`src/rtl/cache_fill_controller_pkg.sv`:
```
// cache_ctrl_pkg: shared types and constants for the cache fill controller.
//   state_t         - controller FSM states
//   WORDS_PER_BLOCK - 16-bit words fetched per block fill (power of 2)
//   BLOCK_BYTES     - bytes per block
//   OFFSET_BITS     - byte-offset bits inside a block
//   CNT_W           - counter width; one extra bit so WORDS_PER_BLOCK fits
//   block_base()    - clears the offset bits of a byte address
//   word_addr()     - byte address of word <idx> inside a block
package cache_ctrl_pkg;

  localparam int ADDR_W          = 16;
  localparam int DATA_W          = 16;
  localparam int WORDS_PER_BLOCK = 8;
  localparam int BLOCK_BYTES     = 2 * WORDS_PER_BLOCK;
  localparam int OFFSET_BITS     = 4;
  localparam int CNT_W           = $clog2(WORDS_PER_BLOCK) + 1;

  typedef enum logic [1:0] {
    IDLE  = 2'd0,
    STORE = 2'd1,
    FILL  = 2'd2,
    TAG   = 2'd3
  } state_t;

  function automatic logic [ADDR_W-1:0] block_base(input logic [ADDR_W-1:0] addr);
    return {addr[ADDR_W-1:OFFSET_BITS], {OFFSET_BITS{1'b0}}};
  endfunction

  // Word index scaled to a byte offset; the sum wraps modulo 2^ADDR_W.
  function automatic logic [ADDR_W-1:0] word_addr(input logic [ADDR_W-1:0] base,
                                                  input logic [CNT_W-1:0]  idx);
    return base + {{(ADDR_W-CNT_W-1){1'b0}}, idx, 1'b0};
  endfunction

endpackage

```
`src/rtl/cache_fill_controller_if.sv`:
```
// cache_fill_controller_if: all non-clock signals between the fill controller,
// the two caches, the store path and main memory.
//   Requests:  icache_miss/addr, dcache_miss/addr, store_req/addr/data
//   Memory:    mem_addr, mem_enable, mem_wr, mem_wdata, mem_data_valid, mem_data_out
//   Fill:      fill_data, fill_addr, {i,d}cache_write_data_array, {i,d}cache_write_tag_array
//   Control:   store_ack, stall, dbg_state (controller FSM state for observation)
// Handshakes: icache_miss/dcache_miss are levels held by the cache until its
// tag write has happened; store_req is a level held until the single-cycle
// store_ack pulse, after which the requester drops it. Memory accepts one
// access on every cycle mem_enable is high and never back-pressures; read data
// comes back on mem_data_valid a fixed latency later, in issue order.
interface cache_fill_controller_if;
  import cache_ctrl_pkg::*;

  logic              icache_miss;
  logic [ADDR_W-1:0] icache_addr;
  logic              dcache_miss;
  logic [ADDR_W-1:0] dcache_addr;
  logic              store_req;
  logic [ADDR_W-1:0] store_addr;
  logic [DATA_W-1:0] store_data;

  logic [ADDR_W-1:0] mem_addr;
  logic              mem_enable;
  logic              mem_wr;
  logic [DATA_W-1:0] mem_wdata;
  logic              mem_data_valid;
  logic [DATA_W-1:0] mem_data_out;

  logic [DATA_W-1:0] fill_data;
  logic [ADDR_W-1:0] fill_addr;
  logic              icache_write_data_array;
  logic              dcache_write_data_array;
  logic              icache_write_tag_array;
  logic              dcache_write_tag_array;
  logic              store_ack;
  logic              stall;
  state_t            dbg_state;

  modport master (
    input  icache_miss, icache_addr, dcache_miss, dcache_addr,
           store_req, store_addr, store_data, mem_data_valid, mem_data_out,
    output mem_addr, mem_enable, mem_wr, mem_wdata, fill_data, fill_addr,
           icache_write_data_array, dcache_write_data_array,
           icache_write_tag_array, dcache_write_tag_array,
           store_ack, stall, dbg_state
  );

  modport slave (
    output icache_miss, icache_addr, dcache_miss, dcache_addr,
           store_req, store_addr, store_data, mem_data_valid, mem_data_out,
    input  mem_addr, mem_enable, mem_wr, mem_wdata, fill_data, fill_addr,
           icache_write_data_array, dcache_write_data_array,
           icache_write_tag_array, dcache_write_tag_array,
           store_ack, stall, dbg_state
  );

endinterface

```
`src/rtl/cache_fill_controller_counter.sv`:
```
// fill_word_counter: loadable up-counter used for the fill issue and return
// word counts.
//   clk, rst  - clock, asynchronous active-high reset
//   clr       - synchronous clear (highest priority after reset)
//   load      - synchronous load of load_val
//   en        - increment by one
//   count     - current value
//   done      - count equals TERMINAL
module fill_word_counter #(
  parameter int W        = 4,
  parameter int TERMINAL = 8
) (
  input  logic         clk,
  input  logic         rst,
  input  logic         clr,
  input  logic         load,
  input  logic [W-1:0] load_val,
  input  logic         en,
  output logic [W-1:0] count,
  output logic         done
);

  always_ff @(posedge clk or posedge rst) begin
    if (rst)       count <= '0;
    else if (clr)  count <= '0;
    else if (load) count <= load_val;
    else if (en)   count <= count + W'(1);
  end

  assign done = (count == W'(TERMINAL));

endmodule

```
`src/rtl/cache_fill_controller.sv`:
```
// cache_fill_controller: owns the single memory port. Arbitrates between
// write-through stores and I/D cache misses, fetches a whole block for a miss
// with one read issued per cycle, streams returned words into the missing
// cache's data array, then strobes its tag array once.
//   clk, rst - clock, asynchronous active-high reset
//   bus      - cache_fill_controller_if.master (requests, memory port,
//              fill strobes, store_ack, stall, dbg_state)
module cache_fill_controller
  import cache_ctrl_pkg::*;
(
  input  logic                          clk,
  input  logic                          rst,
  cache_fill_controller_if.master       bus
);

  state_t            state_q, state_d;
  logic              sel_d_q;          // 1: filling the D-cache, 0: the I-cache
  logic [ADDR_W-1:0] base_q;
  logic              start_fill;
  logic [CNT_W-1:0]  issue_cnt, ret_cnt;
  logic              issue_done, ret_last;
  logic              issue_en, ret_en;

  // Reads are issued until all words of the block are out; returns are
  // counted independently because memory is pipelined.
  assign issue_en = (state_q == FILL) && !issue_done;
  assign ret_en   = (state_q == FILL) && bus.mem_data_valid;

  fill_word_counter #(.W(CNT_W), .TERMINAL(WORDS_PER_BLOCK)) u_issue_cnt (
    .clk(clk), .rst(rst), .clr(start_fill), .load(1'b0), .load_val('0),
    .en(issue_en), .count(issue_cnt), .done(issue_done)
  );

  // Terminal flag marks the last returning word, which ends the fill.
  fill_word_counter #(.W(CNT_W), .TERMINAL(WORDS_PER_BLOCK - 1)) u_ret_cnt (
    .clk(clk), .rst(rst), .clr(start_fill), .load(1'b0), .load_val('0),
    .en(ret_en), .count(ret_cnt), .done(ret_last)
  );

  always_ff @(posedge clk or posedge rst) begin
    if (rst) begin
      state_q <= IDLE;
      sel_d_q <= 1'b0;
      base_q  <= '0;
    end else begin
      state_q <= state_d;
      if (start_fill) begin
        // D wins a simultaneous miss; the I miss stays asserted and is
        // picked up in the IDLE cycle after this fill.
        sel_d_q <= bus.dcache_miss;
        base_q  <= block_base(bus.dcache_miss ? bus.dcache_addr : bus.icache_addr);
      end
    end
  end

  always_comb begin
    state_d    = state_q;
    start_fill = 1'b0;
    unique case (state_q)
      IDLE: begin
        if (bus.store_req) begin
          state_d = STORE;
        end else if (bus.dcache_miss || bus.icache_miss) begin
          state_d    = FILL;
          start_fill = 1'b1;
        end
      end
      STORE: state_d = IDLE;
      FILL:  if (ret_en && ret_last) state_d = TAG;
      TAG:   state_d = IDLE;
      default: state_d = IDLE;
    endcase
  end

  always_comb begin
    bus.mem_enable              = 1'b0;
    bus.mem_wr                  = 1'b0;
    bus.mem_addr                = '0;
    bus.mem_wdata               = '0;
    bus.store_ack               = 1'b0;
    bus.fill_addr               = '0;
    bus.icache_write_data_array = 1'b0;
    bus.dcache_write_data_array = 1'b0;
    bus.icache_write_tag_array  = 1'b0;
    bus.dcache_write_tag_array  = 1'b0;
    unique case (state_q)
      IDLE: ;
      STORE: begin
        bus.mem_enable = 1'b1;
        bus.mem_wr     = 1'b1;
        bus.mem_addr   = bus.store_addr;
        bus.mem_wdata  = bus.store_data;
        bus.store_ack  = 1'b1;
      end
      FILL: begin
        if (!issue_done) begin
          bus.mem_enable = 1'b1;
          bus.mem_addr   = word_addr(base_q, issue_cnt);
        end
        if (bus.mem_data_valid) begin
          bus.fill_addr               = word_addr(base_q, ret_cnt);
          bus.dcache_write_data_array = sel_d_q;
          bus.icache_write_data_array = !sel_d_q;
        end
      end
      TAG: begin
        bus.fill_addr              = base_q;
        bus.dcache_write_tag_array = sel_d_q;
        bus.icache_write_tag_array = !sel_d_q;
      end
      default: ;
    endcase
  end

  assign bus.fill_data = bus.mem_data_out;
  assign bus.stall     = bus.icache_miss | bus.dcache_miss | bus.store_req | (state_q != IDLE);
  assign bus.dbg_state = state_q;

endmodule

```
`src/flat_wrapper.sv`:
```
// flat-port wrapper written by rule: the top's interface ports become plain ports
module cache_fill_controller_flat import cache_ctrl_pkg::*;
  (clk, rst, bus_icache_miss, bus_icache_addr, bus_dcache_miss, bus_dcache_addr, bus_store_req, bus_store_addr, bus_store_data, bus_mem_data_valid, bus_mem_data_out, bus_mem_addr, bus_mem_enable, bus_mem_wr, bus_mem_wdata, bus_fill_data, bus_fill_addr, bus_icache_write_data_array, bus_dcache_write_data_array, bus_icache_write_tag_array, bus_dcache_write_tag_array, bus_store_ack, bus_stall, bus_dbg_state);
  cache_fill_controller_if bus_i ();
  input  logic clk;
  input  logic rst;
  input wire logic [$bits(bus_i.icache_miss)-1:0] bus_icache_miss;
  input wire logic [$bits(bus_i.icache_addr)-1:0] bus_icache_addr;
  input wire logic [$bits(bus_i.dcache_miss)-1:0] bus_dcache_miss;
  input wire logic [$bits(bus_i.dcache_addr)-1:0] bus_dcache_addr;
  input wire logic [$bits(bus_i.store_req)-1:0] bus_store_req;
  input wire logic [$bits(bus_i.store_addr)-1:0] bus_store_addr;
  input wire logic [$bits(bus_i.store_data)-1:0] bus_store_data;
  input wire logic [$bits(bus_i.mem_data_valid)-1:0] bus_mem_data_valid;
  input wire logic [$bits(bus_i.mem_data_out)-1:0] bus_mem_data_out;
  output wire logic [$bits(bus_i.mem_addr)-1:0] bus_mem_addr;
  output wire logic [$bits(bus_i.mem_enable)-1:0] bus_mem_enable;
  output wire logic [$bits(bus_i.mem_wr)-1:0] bus_mem_wr;
  output wire logic [$bits(bus_i.mem_wdata)-1:0] bus_mem_wdata;
  output wire logic [$bits(bus_i.fill_data)-1:0] bus_fill_data;
  output wire logic [$bits(bus_i.fill_addr)-1:0] bus_fill_addr;
  output wire logic [$bits(bus_i.icache_write_data_array)-1:0] bus_icache_write_data_array;
  output wire logic [$bits(bus_i.dcache_write_data_array)-1:0] bus_dcache_write_data_array;
  output wire logic [$bits(bus_i.icache_write_tag_array)-1:0] bus_icache_write_tag_array;
  output wire logic [$bits(bus_i.dcache_write_tag_array)-1:0] bus_dcache_write_tag_array;
  output wire logic [$bits(bus_i.store_ack)-1:0] bus_store_ack;
  output wire logic [$bits(bus_i.stall)-1:0] bus_stall;
  output wire logic [$bits(bus_i.dbg_state)-1:0] bus_dbg_state;
  assign bus_i.icache_miss = bus_icache_miss;
  assign bus_i.icache_addr = bus_icache_addr;
  assign bus_i.dcache_miss = bus_dcache_miss;
  assign bus_i.dcache_addr = bus_dcache_addr;
  assign bus_i.store_req = bus_store_req;
  assign bus_i.store_addr = bus_store_addr;
  assign bus_i.store_data = bus_store_data;
  assign bus_i.mem_data_valid = bus_mem_data_valid;
  assign bus_i.mem_data_out = bus_mem_data_out;
  assign bus_mem_addr = bus_i.mem_addr;
  assign bus_mem_enable = bus_i.mem_enable;
  assign bus_mem_wr = bus_i.mem_wr;
  assign bus_mem_wdata = bus_i.mem_wdata;
  assign bus_fill_data = bus_i.fill_data;
  assign bus_fill_addr = bus_i.fill_addr;
  assign bus_icache_write_data_array = bus_i.icache_write_data_array;
  assign bus_dcache_write_data_array = bus_i.dcache_write_data_array;
  assign bus_icache_write_tag_array = bus_i.icache_write_tag_array;
  assign bus_dcache_write_tag_array = bus_i.dcache_write_tag_array;
  assign bus_store_ack = bus_i.store_ack;
  assign bus_stall = bus_i.stall;
  assign bus_dbg_state = bus_i.dbg_state;
  cache_fill_controller u_core (.clk(clk), .rst(rst), .bus(bus_i));
endmodule
```
`config.mk`:
```
export PLATFORM = ihp-sg13g2
export DESIGN_NAME = cache_fill_controller_flat
export DESIGN_NICKNAME = d
export VERILOG_FILES = /design/src/rtl/cache_fill_controller_pkg.sv /design/src/rtl/cache_fill_controller_if.sv /design/src/rtl/cache_fill_controller_counter.sv /design/src/rtl/cache_fill_controller.sv /design/src/flat_wrapper.sv
export SDC_FILE = /design/constraint.sdc
export NUM_CORES = 1
export LEC_CHECK = 0
export ABC_AREA = 1
export BUFFER_PORTS_ARGS = -buffer_cell sg13g2_buf_2
export CAP_MARGIN = 20
export CORE_ASPECT_RATIO = 1.4
export CORE_MARGIN = 20
export CORE_UTILIZATION = 44
export CTS_CLUSTER_SIZE = 4
export DETAILED_ROUTE_END_ITERATION = 8
export PLACE_DENSITY = 0.83
export SLEW_MARGIN = 20
export SYNTH_ARGS = -nofsm -noshare
export SYNTH_HDL_FRONTEND = slang
export SYNTH_SLANG_ARGS = --single-unit
export TNS_END_PERCENT = 5
```
`constraint.sdc`:
```
create_clock -name clk -period 1 [get_ports clk]
set_input_delay 0.05 -clock clk [delete_from_list [all_inputs] [get_ports clk]]
set_output_delay 0.05 -clock clk [all_outputs]
set_load 0.05 [all_outputs]
```
==> results of run 1 <==
## per-stage QoR
step	area, sq um	utilization	hold WS (ps)	power, mW
3_3_place_gp	4930	0.641	100	5.62
3_5_place_dp	4930	0.641	100	5.71
4_1_cts	5320	0.692	52.7	6.41
5_1_grt	5540	0.721	70.6	7.03
2_1_floorplan	3560	-	161	4.51
6_report	5540	0.721	60.5	6.66
## per-layer routing
layer / GRT usage / vias up / wire length (microns)
Metal1: - / 1343 / -
Metal2: 0.231 / 1101 / 5960
Metal3: 0.119 / 67 / 4390
Metal4: 0.00198 / 0 / 458
Metal5: 0 / - / 0
## state kept, by name, indices dropped and copies added (netlist names)
name                      count
u_core.sel_d_q                1
u_core.bus.dbg_state          2
u_core.base_q                12
u_core.u_ret_cnt.count        4
u_core.u_issue_cnt.count      4
## layout make-up
class,count,area [sq um],area share
timing repair buffer,182,2060,0.371
multi-input combinational,226,2050,0.369
sequential,23,1140,0.205
inverter,36,218,0.0393
clock buffer,5,72.6,0.0131
tie,1,7.26,0.00131
clock inverter,1,5.44,0.000982
## worst min-delay path, cell delays in order
cell and delay (ps):
buf_2 70, nand3_1 50, a21oi_1 60
## cell usage after synthesis (2+ instances only)
cell type and instances:
dfrbpq_1 23, nor3_2 3, o21ai_1 49, nand3_1 20, buf_1 22, nand2_2 4, inv_1 34, nand2b_1 17
nor2b_1 20, nor3_1 9, nor2_1 18, nor2_2 5, buf_2 4, a21oi_1 10, nand4_1 4, a22oi_1 2
nand2_1 60
## worst max path at each step
stage,startpoint,end,cells after the start
after floorplan,u_core.bus.dbg_state[0]$_DFFE_PP0P_,bus_mem_addr[11],5
after detailed placement,u_core.base_q[5]$_DFFE_PP0P_,bus_mem_addr[12],7
after global routing,u_core.base_q[5]$_DFFE_PP0P_,bus_mem_addr[10],7
after global placement,u_core.base_q[5]$_DFFE_PP0P_,bus_mem_addr[10],7
final,u_core.base_q[5]$_DFFE_PP0P_,bus_mem_addr[10],7
after CTS,u_core.u_issue_cnt.count[3]$_DFFE_PP0P_,bus_mem_addr[11],7
## timing repair
item | CTS | global route
pin swaps | 7 | 9
endpoints found under the hold margin | 0 | 0
setup buffers | 4 | 2
endpoints found under the setup margin | 52 | 58
gates resized for setup | 55 | 37
## cells by family after synthesis
group | synth area share
DFF | 0.319
AOI/OAI and AO/OA | 0.165
other | 0.00206
and+or+nand+nor | 0.394
buffers and inverters | 0.120
## power by group
group / switching [mW] / total (mW) / internal [mW]
logic: 2.58 / 4.23 / 1.64
clock network: 0.184 / 0.371 / 0.187
registers: 0.235 / 2.06 / 1.83
## layout by cell type (no fill, tap or decap), drive strengths merged
cell    netlist  final
nand3        20     20
and2          1      1
nand2b       17     17
inv          36     37
nand3b        1      1
nand2        64     64
o21ai        49     49
nor2b        21     21
tielo         1      1
nor2         23     23
nor3         12     12
dfrbpq       23     23
a21o          1      1
a22oi         2      2
buf          27    187
nand4         4      4
a21oi        11     11
==> out/results.ini, run 1 <==
[critical_path]
worstPathCellList = nand3_1, nor2_1, nand2_1, nor2_2, a21oi_1, o21ai_1, buf_4
cp.arrival_ps = 1220
critPathMaxStageDelay_ps = 210
crit_path_top_delay_cell = dfrbpq_2
cpLargestDelayFamily = simple AND/OR/NAND/NOR gates
crit_buf_inv = 1
start_kind = flop
critPathMaxFanout = 4
end_kind = primary output
path_class = flop to primary output
r2r_slack_ps = -10
r2r-start = u_core.bus.dbg_state[0]$_DFFE_PP0P_
r2r_cells = 8
critical_path_required_ps = 950
worstReg2RegEnd = u_core.u_ret_cnt.count[3]$_DFFE_PP0P_

[routing]
drtIter0Drc = 136
drcViolationCount = 0
dr_total_vias = 2511
antenna_left = 0
via_per_inst = 5.30
routed_wl_microns = 10800
detailedRoute.firstPassIterationCount = 4
wl_per_cell_microns = 22.8

[finish]
syn2layout_area_growth_pct = 57.0
drive_gt1_frac = 0.392
nets = 561
antenna_cells = 0
final_cell_count_no_fill = 474
fillers = 401

[min_path]
hold-path-endpoint = u_core.bus.dbg_state[0]$_DFFE_PP0P_
min_path_cells = 3
hp-class = primary input to flop
min-delay-start = bus_mem_data_valid

[timing]
setup_ws_ps = -267
skew_ps = 3.19
max_freq_mhz = 789
relSlewSlack = 0.908
drv_fanout = 0
drv_slew = 0
timing.setup.tns_ps = -4930
setup-violations-final = 36
grt_setup_unrepaired = true
fin_crit_sh = 1.27
tightest_slew_ps = 230
hold_viol = 0
min_period_ps = 1270

[floorplanning]
num_rows = 27
die_area_sq_um = 16900
die_h_microns = 146
io_pins = 160
floorplan.initialDensity = 0.459
core_sq_um = 7690
die_w_microns = 116
nWellTaps = 0

[logic_synthesis]
ys.flop_type = dfrbpq_1
ys_seq_area_frac = 0.319
synth.top_cell.area_share = 0.319
ys_types = 26
ys_ff_latch = 23
yosysTopAreaCell = dfrbpq_1
avgSynthCellArea_sq_um = 11.3
yosysWarnings = 1
syn_inst = 313
synthesis.nets = 399
synth_area_leaders = dfrbpq_1, o21ai_1, nand2_1
netlist_area_sq_um = 3530

[clocking]
cts_made_buffers = 5
cts_tree = built
clockRootBuffer = buf_4
holdBufCountCts = 0
cts.path.max_buffers = 2
clk_latency_ps = 190
cts.htree.levels = 2
clkSlewWorstSetupHoldPaths_ps = 40
clkSinkCount = 23

[place]
port_buffers = 118
place_inst = 462
gp_congestion = 0.613
pre_cts_slack_ps = -67.8
hpwl_microns = 8620

[power]
ir_worst_vdd_uv = 13400
power_density_nw_per_um2 = 1200
total_leakage_power_nw = 179

[outcome]
violations = negative setup slack
status = complete, but fails checks

[grt]
grt_pass1_wl_microns = 15900
grt.total_usage = 0.0841
overflow = 0
grt_max_degree = 9
antenna_found_initial = 0
grt_pass1_vias = 2353

[job]
drv_cap = 0

Note: power is estimated with default switching activity, not from simulation.
==> run 2, diff against run 1 <==
Clock period 1 ns to 1.4 ns, I/O delays scaled along.
==> out/results.ini, run 2 (synthesized netlist as in run 1, its figures left out) <==
[outcome]
status = finished clean  ; was complete, but fails checks

[grt]
grt_pass1_wl_microns = 14100  ; was 15900 microns
grt_pass1_vias = 2178  ; was 2353
grt.total_usage = 0.0754  ; was 0.0841
grt_max_degree = 9  ; unchanged
antenna_found_initial = 0  ; unchanged
overflow = 0  ; unchanged

[place]
hpwl_microns = 8130  ; was 8620 microns
gp_congestion = 0.653  ; was 0.613
place_inst = 425  ; was 462
port_buffers = 118  ; unchanged

[critical_path]
critPathMaxFanout = 6  ; was 4
r2r_slack_ps = 330  ; was -10 ps
r2r-start = u_core.bus.dbg_state[1]$_DFFE_PP0P_  ; was u_core.bus.dbg_state[0]$_DFFE_PP0P_
cp.arrival_ps = 1280  ; was 1220 ps
r2r_cells = 7  ; was 8
endpoint = bus_mem_addr[13]  ; was bus_mem_addr[10]
worstReg2RegEnd = u_core.u_ret_cnt.count[3]$_DFFE_PP0P_  ; unchanged
path_class = flop to primary output  ; unchanged
start_kind = flop  ; unchanged
end_kind = primary output  ; unchanged
crit_start = u_core.base_q[4]$_DFFE_PP0P_  ; was u_core.base_q[5]$_DFFE_PP0P_
critical_path_required_ps = 1330  ; was 950 ps

[timing]
setup-violations-final = 0  ; was 36
relSlewSlack = 0.914  ; was 0.908
hold_viol = 0  ; unchanged
grt_setup_unrepaired = true  ; unchanged
tightest_slew_ps = 217  ; was 230 ps
fin_crit_sh = 0.962
min_period_ps = 1350
max_freq_mhz = 742
drv_slew = 0  ; unchanged
drv_fanout = 0  ; unchanged
skew_ps = 5.19  ; was 3.19 ps

[finish]
largest_register = u_core.base_q  ; unchanged
nets = 531  ; was 561
antenna_cells = 0  ; unchanged
largest_reg_flops = 12  ; unchanged
reg_top3 = u_core.base_q: 12 flops, u_core.u_issue_cnt.count: 4 flops, u_core.u_ret_cnt.count: 4 flops  ; unchanged
final_cell_count_no_fill = 444  ; was 474
drive_gt1_frac = 0.351  ; was 0.392
final_cell_mix = buf_2, nand2_1, o21ai_1, inv_1, buf_1  ; was buf_2, buf_4, nand2_1, o21ai_1, buf_1
final_common_cell = buf_2  ; unchanged
syn2layout_area_growth_pct = 35.9  ; was 57.0%
utilization = 0.624  ; was 0.721

[routing]
dr_total_vias = 2377  ; was 2511
detailedRoute.firstPassIterationCount = 4  ; unchanged
antenna_left = 0  ; unchanged
drt-metal2-wl_microns = 4860  ; was 5960 microns
drtIter0Drc = 160  ; was 136
wl_metal4_microns = 390  ; was 458 microns
via_per_inst = 5.35  ; was 5.30
drcViolationCount = 0  ; unchanged
wl_per_cell_microns = 21.5  ; was 22.8 microns
wl_metal3_microns = 4300  ; was 4390 microns
routed_wl_microns = 9550  ; was 10800 microns

[clocking]
cts.htree.levels = 2  ; unchanged
cts.path.max_buffers = 2  ; unchanged
clk_latency_ps = 190  ; about the same
clkSlewWorstSetupHoldPaths_ps = 40  ; about the same
holdBufCountCts = 0  ; unchanged
clockRootBuffer = buf_4  ; unchanged
clkSinkCount = 23  ; unchanged
cts_made_buffers = 5  ; unchanged
cts_tree = built  ; unchanged

[job]
drv_cap = 0  ; unchanged

[floorplanning]
io_pins = 160  ; unchanged
num_rows = 27  ; unchanged
nWellTaps = 0  ; unchanged
die_h_microns = 146  ; unchanged
die_w_microns = 116  ; unchanged
die_area_sq_um = 16900  ; unchanged
floorplan.initialDensity = 0.459  ; unchanged
core_sq_um = 7690  ; unchanged

[power]
total_leakage_power_nw = 206  ; was 179 nW
power_density_nw_per_um2 = 878  ; was 1200 nW/um^2
ir_worst_vdd_uv = 11200  ; was 13400 uV

[min_path]
hp-class = primary input to flop  ; unchanged

[run 2: cell types whose count changed in the layout (fill, tap and decap cells not counted), sizes merged]
cell	change
buf	-30
[run 2: stage by stage]
step	hold slack, ps	setup TNS [ps]	instance area (sq um)	total power, mW	worst slack [ps]
final	81.8	0	4800	4.22	52.9
after global placement	140	0	4540	3.79	237
after CTS	72.3	0	4630	4.11	2.99
after global routing	90.6	-192	4800	4.46	-53.8
after detailed placement	140	0	4540	3.84	185
after floorplan	181	0	3540	3.19	47.3
[run 2: metal layers]
metal   part of all wire  track usage
Metal5                 0            0
Metal4             0.041     0.000283
Metal3              0.45        0.118
Metal2              0.51        0.193
[run 2: what timing repair did]
| item | in CTS | in global routing |
|---|---|---|
| endpoints found under the setup margin | 3 | 16 |
| pin swaps | 1 | 9 |
| setup buffers | 1 | 12 |
| gates resized for setup | 0 | 20 |
[run 2: final cells by class]
cell class / count / area, sq um
Tie cell: 1 / 7.26
Multi-Input combinational cell: 226 / 2000
Sequential cell: 23 / 1140
Clock buffer: 5 / 72.6
Clock inverter: 1 / 5.44
Fill cell: 455 / 2890
Inverter: 36 / 207
Timing Repair Buffer: 152 / 1370
[run 2: how the worst min path moves through the flow]
stage,from,end,cells past startpoint
after global placement,bus_mem_data_out[0],bus_fill_data[0],0
after detailed placement,bus_mem_data_out[0],bus_fill_data[0],0
final,bus_mem_data_valid,u_core.bus.dbg_state[0]$_DFFE_PP0P_,3
after global routing,bus_mem_data_valid,u_core.bus.dbg_state[0]$_DFFE_PP0P_,3
after floorplan,bus_mem_data_valid,u_core.bus.dbg_state[0]$_DFFE_PP0P_,2
after CTS,bus_mem_data_valid,u_core.bus.dbg_state[0]$_DFFE_PP0P_,3
[run 2: critical path: stages (launching register included)]
cell	delay, ps
dfrbpq_2	220
nand3_1	190
nor3_2	210
buf_1	110
nand4_1	90
nand3_1	70
nand2_1	80
buf_8	110
[run 2: power by group]
part	total [mW]	switching, mW	internal [mW]
clock network	0.270	0.136	0.134
logic	2.43	1.68	0.752
registers	1.51	0.205	1.31
==> run 3, diff against run 2 <==
Settings changed: CORE_MARGIN 20 to 25.
==> out/results.ini, run 3 (synthesized netlist as in run 1, its figures left out) <==
[outcome]
status = finished clean  ; unchanged

[finish]
nets = 532  ; was 531
largest_reg_flops = 12  ; unchanged
final_cell_count_no_fill = 445  ; was 444
drive_gt1_frac = 0.342  ; was 0.351
antenna_cells = 0  ; unchanged
final_cell_mix = buf_2, nand2_1, o21ai_1, inv_1, buf_1  ; unchanged
final_common_cell = buf_2  ; unchanged
syn2layout_area_growth_pct = 35.8  ; was 35.9%
largest_register = u_core.base_q  ; unchanged
reg_top3 = u_core.base_q: 12 flops, u_core.u_issue_cnt.count: 4 flops, u_core.u_ret_cnt.count: 4 flops  ; unchanged

[routing]
drtIter0Drc = 152  ; was 160
wl_per_cell_microns = 22.9  ; was 21.5 microns
via_per_inst = 5.21  ; was 5.35
wl_metal4_microns = 168  ; was 390 microns
detailedRoute.firstPassIterationCount = 4  ; unchanged
drcViolationCount = 0  ; unchanged
antenna_left = 0  ; unchanged
wl_metal3_microns = 4410  ; was 4300 microns
routed_wl_microns = 10200  ; was 9550 microns
top_layer_used = Metal4  ; unchanged
drt-metal2-wl_microns = 5610  ; was 4860 microns
dr_total_vias = 2320  ; was 2377

[critical_path]
r2r_slack_ps = 260  ; was 330 ps
r2r_cells = 9  ; was 7
cp.arrival_ps = 1260  ; was 1280 ps
crit_buf_inv = 2  ; unchanged
critPathMaxFanout = 7  ; was 6
critical_path_required_ps = 1330  ; about the same
path_class = flop to primary output  ; unchanged
cpLargestDelayFamily = simple AND/OR/NAND/NOR gates  ; unchanged
start_kind = flop  ; unchanged
critPathMaxStageDelay_ps = 230  ; was 220 ps
crit_path_top_delay_cell = dfrbpq_2  ; unchanged
end_kind = primary output  ; unchanged
worstReg2RegEnd = u_core.u_ret_cnt.count[3]$_DFFE_PP0P_  ; unchanged
r2r-start = u_core.bus.dbg_state[0]$_DFFE_PP0P_  ; was u_core.bus.dbg_state[1]$_DFFE_PP0P_
worstPathCellList = nand3_1, buf_4, nor2_1, nand2_1, nor2_2, a21oi_1, o21ai_1, buf_2  ; was nand3_1, nor3_2, buf_1, nand4_1, nand3_1, nand2_1, buf_8
cp.depth = 8  ; was 7

[place]
port_buffers = 118  ; unchanged
gp_congestion = 0.618  ; was 0.653
hpwl_microns = 8880  ; was 8130 microns
pre_cts_slack_ps = 213  ; was 185 ps
place_inst = 429  ; was 425

[min_path]
hold-path-endpoint = u_core.bus.dbg_state[0]$_DFFE_PP0P_  ; unchanged
min_path_cells = 3  ; unchanged
min-delay-start = bus_mem_data_valid  ; unchanged
hp-class = primary input to flop  ; unchanged

[clocking]
clkSlewWorstSetupHoldPaths_ps = 50  ; was 40 ps
cts.path.max_buffers = 2  ; unchanged
clockRootBuffer = buf_4  ; unchanged
holdBufCountCts = 0  ; unchanged
cts.htree.levels = 2  ; unchanged
clkSinkCount = 23  ; unchanged
cts_made_buffers = 5  ; unchanged
cts_tree = built  ; unchanged
clk_latency_ps = 190  ; about the same

[floorplanning]
die_h_microns = 156  ; was 146 microns
nWellTaps = 0  ; unchanged
floorplan.initialDensity = 0.462  ; was 0.459
die_w_microns = 126  ; was 116 microns
io_pins = 160  ; unchanged
core_sq_um = 7640  ; was 7690 sq um
num_rows = 27  ; unchanged
die_area_sq_um = 19600  ; was 16900 sq um

[power]
power_density_nw_per_um2 = 877  ; was 878 nW/um^2
total_leakage_power_nw = 204  ; was 206 nW
ir_worst_vdd_uv = 11600  ; was 11200 uV

[timing]
relSlewSlack = 0.845  ; was 0.914
setup_ws_ps = 73.9  ; was 52.9 ps
fin_crit_sh = 0.947  ; was 0.962
tightest_slew_ps = 389  ; was 217 ps
drv_slew = 0  ; unchanged
max_freq_mhz = 754  ; was 742 MHz
hold_viol = 0  ; unchanged
drv_fanout = 0  ; unchanged
skew_ps = 4.28  ; was 5.19 ps
setup-violations-final = 0  ; unchanged
min_period_ps = 1330  ; was 1350 ps
grt_setup_unrepaired = true  ; unchanged

[grt]
overflow = 0  ; unchanged
grt_pass1_vias = 2215  ; was 2178
grt.total_usage = 0.0688  ; was 0.0754
grt_max_degree = 9  ; unchanged
antenna_found_initial = 0  ; unchanged
grt_pass1_wl_microns = 14900  ; was 14100 microns

[job]
drv_cap = 0  ; unchanged

run 3: cell count changes in the layout (fill, tap and decap cells not counted):
| cell | before | now |
|---|---|---|
| nand2_1 | 57 | 60 |
| buf_4 | 11 | 13 |
| nor2_1 | 17 | 18 |
| buf_2 | 114 | 115 |
| inv_2 | 3 | 2 |
| inv_1 | 33 | 34 |
| nor2_2 | 6 | 5 |
| a21oi_1 | 8 | 10 |
| a21oi_2 | 3 | 1 |
| buf_1 | 31 | 29 |
| nand2_2 | 7 | 4 |
run 3: final cells by class:
cell class                 count  area, sq um
clock inverter                 1         5.44
multi-input combinational    226         1970
tie                            1         7.26
sequential                    23         1140
inverter                      36          205
clock buffer                   5         72.6
timing repair buffer         153         1390
fill                         445         2850
run 3: where the power goes:
part           switching, mW  total (mW)  internal [mW]
Combinational           1.67        2.42          0.748
Clock                  0.141       0.275          0.134
Sequential             0.207        1.51           1.31
run 3: per-layer routing:
layer	global-route usage	vias to the layer above
Metal1	-	1271
Metal2	0.180	1008
Metal3	0.104	41
Metal4	0.000719	0
Metal5	0	-
run 3: how the worst max path moves through the flow:
| stage | from | endpoint | slack (ps) |
|---|---|---|---|
| global placement | u_core.base_q[4]$_DFFE_PP0P_ | bus_fill_addr[13] | 230 |
| detailed placement | u_core.base_q[9]$_DFFE_PP0P_ | bus_fill_addr[15] | 210 |
| floorplan | u_core.bus.dbg_state[0]$_DFFE_PP0P_ | bus_mem_addr[11] | 50 |
| finish | u_core.base_q[4]$_DFFE_PP0P_ | bus_mem_addr[10] | 70 |
| global route | u_core.base_q[4]$_DFFE_PP0P_ | bus_mem_addr[10] | -20 |
| CTS | u_core.base_q[9]$_DFFE_PP0P_ | bus_fill_addr[15] | -0.1 |
run 3: what timing repair did:
action                     in CTS  in global routing
setup buffers                   0                 10
cloned                          0                  0
gates resized for setup         1                 14
pin swaps                       0                  7
setup endpoints to repair       2                 17
run 3: through the flow:
| stage | area [sq um] | setup TNS [ps] | hold WS [ps] | power, mW | util |
|---|---|---|---|---|---|
| 2_1_floorplan | 3540 | 0 | 181 | 3.19 | - |
| 6_report | 4800 | 0 | 79.1 | 4.21 | 0.627 |
| 4_1_cts | 4650 | -0.116 | 72.2 | 4.15 | 0.609 |
| 3_3_place_gp | 4570 | 0 | 140 | 3.83 | 0.599 |
| 5_1_grt | 4800 | -122 | 69.3 | 4.46 | 0.627 |
| 3_5_place_dp | 4570 | 0 | 140 | 3.88 | 0.599 |
run 3: worst reg2reg max path, stage delays in order, from the launching register on:
cell	delay [ps]
dfrbpq_2	200
inv_2	50
nand2_2	80
inv_1	80
nand2_2	100
buf_1	100
buf_1	120
nor3_2	120
nor2_1	60
nor3_1	100
